File: src/rtl/bram_burst_reader.sv
// Streaming burst reader for a registered-output BRAM: issues credit-limited reads,
// buffers the returned words in a small FIFO and presents them on a valid/ready stream.
module bram_burst_reader #(
    parameter int RAM_WIDTH     = 32,
    parameter int RAM_ADDR_BITS = 9,
    parameter int FIFO_DEPTH    = 4
) (
    input  logic                     clock,
    input  logic                     reset_n,
    input  logic                     start,
    input  logic [RAM_ADDR_BITS-1:0] start_address,
    input  logic [RAM_ADDR_BITS:0]   length,
    output logic                     busy,
    output logic                     done,
    output logic                     ram_enable,
    output logic                     write_enable,
    output logic [RAM_ADDR_BITS-1:0] address,
    input  logic [RAM_WIDTH-1:0]     ram_data,
    output logic                     out_valid,
    input  logic                     out_ready,
    output logic [RAM_WIDTH-1:0]     out_data,
    output logic                     out_last
);

    localparam int PW  = (FIFO_DEPTH > 1) ? $clog2(FIFO_DEPTH) : 1;
    localparam int CW  = PW + 1;
    localparam int CW1 = CW + 1;

    localparam logic [CW1-1:0]         DEPTH_W   = CW1'(FIFO_DEPTH);
    localparam logic [CW-1:0]          CNT_ZERO  = {CW{1'b0}};
    localparam logic [CW-1:0]          CNT_ONE   = {{(CW-1){1'b0}}, 1'b1};
    localparam logic [PW-1:0]          PTR_ONE   = {{(PW-1){1'b0}}, 1'b1};
    localparam logic [RAM_ADDR_BITS-1:0] ADDR_ONE = {{(RAM_ADDR_BITS-1){1'b0}}, 1'b1};
    localparam logic [RAM_ADDR_BITS:0] REM_ZERO  = {(RAM_ADDR_BITS+1){1'b0}};
    localparam logic [RAM_ADDR_BITS:0] REM_ONE   = {{RAM_ADDR_BITS{1'b0}}, 1'b1};

    typedef enum logic [1:0] {
        S_IDLE  = 2'd0,
        S_READ  = 2'd1,
        S_DRAIN = 2'd2,
        S_DONE  = 2'd3
    } state_t;

    state_t                   r_state;
    state_t                   w_state_nxt;
    logic                     r_busy;
    logic                     r_done;
    logic                     r_ram_enable;
    logic                     r_ram_last;
    logic                     r_cap_valid;
    logic                     r_cap_last;
    logic [RAM_ADDR_BITS-1:0] r_address;
    logic [RAM_ADDR_BITS-1:0] r_next_addr;
    logic [RAM_ADDR_BITS:0]   r_remaining;

    logic [RAM_WIDTH-1:0]     r_fifo_data [FIFO_DEPTH];
    logic [FIFO_DEPTH-1:0]    r_fifo_last;
    logic [PW-1:0]            r_wr_ptr;
    logic [PW-1:0]            r_rd_ptr;
    logic [CW-1:0]            r_count;

    logic                     w_load;
    logic                     w_issue;
    logic                     w_issue_last;
    logic                     w_push;
    logic                     w_pop;
    logic [CW1-1:0]           w_occ;
    logic                     w_credit;
    logic                     w_drain_done;
    logic [RAM_ADDR_BITS-1:0] w_issue_addr;

    assign busy         = r_busy;
    assign done         = r_done;
    assign ram_enable   = r_ram_enable;
    assign write_enable = 1'b0;
    assign address      = r_address;
    assign out_valid    = (r_count != CNT_ZERO);
    assign out_data     = r_fifo_data[r_rd_ptr];
    assign out_last     = r_fifo_last[r_rd_ptr];

    assign w_push       = r_cap_valid;
    assign w_pop        = out_valid & out_ready;
    assign w_issue_addr = w_load ? start_address : r_next_addr;

    // Credit: buffered words plus reads still in the BRAM pipeline must leave room for one more.
    assign w_occ    = {1'b0, r_count}
                    + {{CW{1'b0}}, r_ram_enable}
                    + {{CW{1'b0}}, r_cap_valid}
                    - {{CW{1'b0}}, w_pop};
    assign w_credit = (w_occ < DEPTH_W);

    // Burst is finished once nothing is in flight and the final word leaves this cycle (or already has).
    assign w_drain_done = !r_ram_enable && !r_cap_valid &&
                          ((r_count == CNT_ZERO) || ((r_count == CNT_ONE) && w_pop));

    // Next-state and read-issue decision for the following cycle.
    always_comb begin
        w_state_nxt  = r_state;
        w_load       = 1'b0;
        w_issue      = 1'b0;
        w_issue_last = 1'b0;
        case (r_state)
            S_IDLE: begin
                if (start) begin
                    w_load = 1'b1;
                    if (length == REM_ZERO) begin
                        w_state_nxt = S_DONE;
                    end else begin
                        w_issue      = 1'b1;
                        w_issue_last = (length == REM_ONE);
                        w_state_nxt  = (length == REM_ONE) ? S_DRAIN : S_READ;
                    end
                end else begin
                    w_state_nxt = S_IDLE;
                end
            end
            S_READ: begin
                if ((r_remaining != REM_ZERO) && w_credit) begin
                    w_issue      = 1'b1;
                    w_issue_last = (r_remaining == REM_ONE);
                    w_state_nxt  = (r_remaining == REM_ONE) ? S_DRAIN : S_READ;
                end else if (r_remaining == REM_ZERO) begin
                    w_state_nxt = S_DRAIN;
                end else begin
                    w_state_nxt = S_READ;
                end
            end
            S_DRAIN: begin
                if (w_drain_done) begin
                    w_state_nxt = S_DONE;
                end else begin
                    w_state_nxt = S_DRAIN;
                end
            end
            S_DONE: begin
                w_state_nxt = S_IDLE;
            end
            default: begin
                w_state_nxt = S_IDLE;
            end
        endcase
    end

    // State register with registered busy/done status.
    always_ff @(posedge clock or negedge reset_n) begin
        if (!reset_n) begin
            r_state <= S_IDLE;
            r_busy  <= 1'b0;
            r_done  <= 1'b0;
        end else begin
            r_state <= w_state_nxt;
            r_busy  <= (w_state_nxt == S_READ) || (w_state_nxt == S_DRAIN);
            r_done  <= (w_state_nxt == S_DONE);
        end
    end

    // BRAM request side: address/count tracking and the two-stage in-flight pipeline.
    always_ff @(posedge clock or negedge reset_n) begin
        if (!reset_n) begin
            r_ram_enable <= 1'b0;
            r_ram_last   <= 1'b0;
            r_cap_valid  <= 1'b0;
            r_cap_last   <= 1'b0;
            r_address    <= {RAM_ADDR_BITS{1'b0}};
            r_next_addr  <= {RAM_ADDR_BITS{1'b0}};
            r_remaining  <= REM_ZERO;
        end else begin
            r_ram_enable <= w_issue;
            r_ram_last   <= w_issue & w_issue_last;
            r_cap_valid  <= r_ram_enable;
            r_cap_last   <= r_ram_enable & r_ram_last;
            if (w_issue) begin
                r_address   <= w_issue_addr;
                r_next_addr <= w_issue_addr + ADDR_ONE;
            end else begin
                r_address   <= r_address;
                r_next_addr <= r_next_addr;
            end
            if (w_load) begin
                r_remaining <= w_issue ? (length - REM_ONE) : length;
            end else if (w_issue) begin
                r_remaining <= r_remaining - REM_ONE;
            end else begin
                r_remaining <= r_remaining;
            end
        end
    end

    // Output FIFO storage; the last flag travels with each captured word.
    always_ff @(posedge clock or negedge reset_n) begin
        if (!reset_n) begin
            for (int i = 0; i < FIFO_DEPTH; i++) begin
                r_fifo_data[i] <= {RAM_WIDTH{1'b0}};
            end
            r_fifo_last <= {FIFO_DEPTH{1'b0}};
        end else if (w_push) begin
            r_fifo_data[r_wr_ptr] <= ram_data;
            r_fifo_last[r_wr_ptr] <= r_cap_last;
        end else begin
            r_fifo_last <= r_fifo_last;
        end
    end

    // FIFO pointers and occupancy; simultaneous push and pop leave the count unchanged.
    always_ff @(posedge clock or negedge reset_n) begin
        if (!reset_n) begin
            r_wr_ptr <= {PW{1'b0}};
            r_rd_ptr <= {PW{1'b0}};
            r_count  <= CNT_ZERO;
        end else begin
            r_wr_ptr <= w_push ? (r_wr_ptr + PTR_ONE) : r_wr_ptr;
            r_rd_ptr <= w_pop  ? (r_rd_ptr + PTR_ONE) : r_rd_ptr;
            case ({w_push, w_pop})
                2'b10:   r_count <= r_count + CNT_ONE;
                2'b01:   r_count <= r_count - CNT_ONE;
                default: r_count <= r_count;
            endcase
        end
    end

endmodule

File: config.mk
export PLATFORM = ihp-sg13g2
export DESIGN_NAME = bram_burst_reader
export DESIGN_NICKNAME = d
export VERILOG_FILES = /design/src/rtl/bram_burst_reader.sv
export SDC_FILE = /design/constraint.sdc
export NUM_CORES = 1
export LEC_CHECK = 0
export BUFFER_PORTS_ARGS = -buffer_cell sg13g2_buf_4
export CAP_MARGIN = 30
export CORE_MARGIN = 20
export CORE_UTILIZATION = 31
export CTS_CLUSTER_SIZE = 7
export DETAILED_ROUTE_END_ITERATION = 16
export GPL_TIMING_DRIVEN = 0
export PLACE_DENSITY = 0.48
export SLEW_MARGIN = 20
export SYNTH_ARGS = -nofsm -noshare
export SYNTH_HDL_FRONTEND = slang
export SYNTH_SLANG_ARGS = --single-unit
File: constraint.sdc
create_clock -name clock -period 1.47 [get_ports clock]
set_input_delay 0.3675 -clock clock [delete_from_list [all_inputs] [get_ports clock]]
set_output_delay 0.3675 -clock clock [all_outputs]
set_load 0.02 [all_outputs]
==> impl_metrics.yaml <==
detailed_routing:
  wl_per_cell_um: 36.7
  vias: 5953
  viasPerCell: 6.53
  drc: 0
  finalWirelength_um: 33400
  ant_nets: 0
  drtIter0Drc: 312
  firstDrtPassIters: 4
clock_network:
  clkSlewWorstSetupHoldPaths_ns: 0.03
  clk_latency_ns: 0.38
  cts_inserted_buffers: 49
  ctsRootBufferMaster: "buf_8"
  h-tree-depth: 5
  ctsLongestPathBuffers: 3
  cts_tree: "done"
  cts.sinks: 175
cells_and_area:
  drive_above_1_share: 0.272
  area.growth.synth_to_final_pct: 29.6
  finalNetCount: 954
  diodes: 0
  stdcell_count: 912
place:
  dp.cells: 816
  gp_congestion: 0.513
  portBuffers: 98
  dpl.hpwl_um: 24600
setup_path:
  end_kind: "output port"
  path_class: "reg -> out"
  cp_max_fo: 8
  crit_top_cell: "buf_8"
  crit_chain: "buf_8, buf_16, mux4_1, buf_8"
  start_kind: "register"
  path_buf_inv: 3
  slowest_stage: "mux4_1"
  crit_family: "buffers and inverters"
  crit_required_ns: 1.10
  crit_arrival_ns: 1.18
  cp_slowest_stage_delay_ns: 0.27
synth:
  synth_warnings: 1
  netlist_area_mm2: 0.0154
  ys_seq_area_frac: 0.557
  syn_nets: 713
  synth_cell_type_count: 36
  ys.flop_type: "dfrbpq_1"
  syn_inst: 658
  ys_ff_latch: 175
  syn_avg_cell_area_um2: 23.4
timing:
  slew_headroom: 0.875
  tns_ns: -0.670
  setup_viol_count_final: 32
  finalHoldViolations: 0
  worst_pin_slew_ns: 0.314
  rsz0062_at_grt: "yes"
  worst_slack_ns: -0.0787
  maxSlewViolCount: 0
  fin_crit_ns: 1.55
  min_period_over_period: 1.05
  drv_fanout: 1
  fin_worst_skew_ns: 0.0161
  fmax_mhz: 646
die:
  pin_count: 102
  tapCellCount: 0
  die_area_mm2: 0.0691
  num_rows: 58
  fp.dieH_um: 263
  fp.dieW_um: 263
  core_area_mm2: 0.0487
  initial_utilization: 0.316
global_routing:
  grt_antenna_before_repair: 0
  grt_max_degree: 17
  grt_pass1_wl_um: 50500
  grt_overflow: 0
  grt_usage: 0.0641
  grt_pass1_vias: 6518
worst_hold_path:
  hp-class: "in -> reg"
run_status:
  status: "complete, but fails checks"
  violations: "max-fanout violations, negative setup slack"
power_and_ir_drop:
  powerDensity_mw_per_mm2: 1270
  ir_worst_vdd_v: 0.0349
  total_power_mw: 25.2
  p_leak_nw: 1970
flow_run:
  cap_violations: 0
-- state kept, by name, indices dropped and copies added (netlist names) --
register	count
address	9
busy	1
done	1
r_cap_last	1
r_cap_valid	1
r_count	3
r_fifo_data	128
r_fifo_last	4
r_next_addr	9
r_ram_last	1
r_rd_ptr	2
r_remaining	10
r_state	2
r_wr_ptr	2
ram_enable	1
-- through the flow --
step	util	hold WS, ns	area (um2)	worst slack, ns
6_report	0.409	0.191	20000	-0.0787
5_1_grt	0.409	0.140	20000	-0.132
4_1_cts	0.401	0.141	19500	-0.116
3_5_place_dp	0.354	0.259	17300	-0.591
3_3_place_gp	0.345	0.267	16800	-0.356
2_1_floorplan	-	0.249	15400	-0.0419
-- area by class of cell --
| type | instances | area, um2 |
|---|---|---|
| fillers | 2879 | 28800 |
| flip-flops and latches | 175 | 8580 |
| multi-input cells | 414 | 6350 |
| repair buffers | 194 | 2740 |
| clock buffers | 49 | 1500 |
| plain buffers | 42 | 559 |
| inverters | 22 | 120 |
| clock inverters | 15 | 81.6 |
| tie cells | 1 | 7.26 |
-- tightest hold or removal path, delay by kind of cell --
kind,cells,cell delay [ns]
buffers and inverters,1,0.06
AO/OA/AOI/OAI,1,0.05
AND/OR/NAND/NOR,1,0.04
-- synth_stat cells (7+ instances only) --
library cell  number  share of area
nor2_1            43          0.020
nand3_1           17          0.010
dfrbpq_1         175           0.56
xnor2_1            8         0.0075
o21ai_1           28          0.016
a21oi_1           28          0.016
nor3_1            10         0.0059
nand2_1           21         0.0099
mux2_1           147           0.17
nand4_1            8         0.0057
mux4_1            33          0.082
and2_1             8         0.0047
inv_1             22         0.0078
buf_1             31          0.015
buf_2              7         0.0041
a22oi_1            8         0.0056
-- per-layer routing --
metal   track usage  up-vias  part of all wire  wire (um)
Metal1            -     3061                 -          -
Metal5            0        -                 0          0
Metal2        0.161     2824              0.55      18300
Metal4     0.000251        0             0.011        379
Metal3        0.102       68              0.44      14700
-- cell families after synthesis --
group,synth area share
mux,0.255
flops,0.557
simple gates,0.0889
compound gates,0.0492
buf+inv,0.0384
xor+xnor,0.0113
other cells,0.000471
-- layout by cell type, fill, tap and decap left out, drive strengths merged, types with 5 or more instances in the layout --
| cell | netlist | final |
|---|---|---|
| nand2 | 21 | 21 |
| a21oi | 30 | 30 |
| nor3 | 10 | 10 |
| and2 | 8 | 8 |
| mux4 | 33 | 33 |
| nor4 | 8 | 8 |
| buf | 46 | 285 |
| nor2b | 6 | 6 |
| o21ai | 28 | 28 |
| mux2 | 147 | 147 |
| a22oi | 8 | 8 |
| nand4 | 8 | 8 |
| or4 | 6 | 6 |
| dfrbpq | 175 | 175 |
| xnor2 | 8 | 8 |
| inv | 22 | 37 |
| nand3 | 17 | 17 |
| a21o | 6 | 6 |
| nor2 | 44 | 44 |
| or3 | 5 | 5 |
-- power breakdown --
group          switching, mW  internal [mW]  total [mW]
Combinational           3.81           6.01        9.83
Sequential             0.906           9.65        10.6
Clock                   1.60           3.26        4.86
-- path summary, 6_finish.rpt --
check | slack [ns] | cells after the start | end | start
setup / recovery | -0.08 | 4 | out_data[30] | r_rd_ptr[0]
hold / removal | 0.19 | 3 | r_remaining[4] | length[4]
setup reg to reg | 0.02 | 11 | r_next_addr[7] | r_cap_valid
hold reg to reg | 0.26 | 0 | r_cap_valid | ram_enable
max in group asynchronous | 0.53 | 4 | r_fifo_data[25] | reset_n
min in group asynchronous | 0.40 | 2 | r_next_addr[8] | reset_n
-- repair_timing --
item                                    CTS  global route
gates resized for setup                  85            51
setup buffers                            20            17
hold buffers                              0             0
endpoints found under the setup margin  130           113
pin swaps                                11            24
No activity file was read; power rests on OpenSTA's default activity.
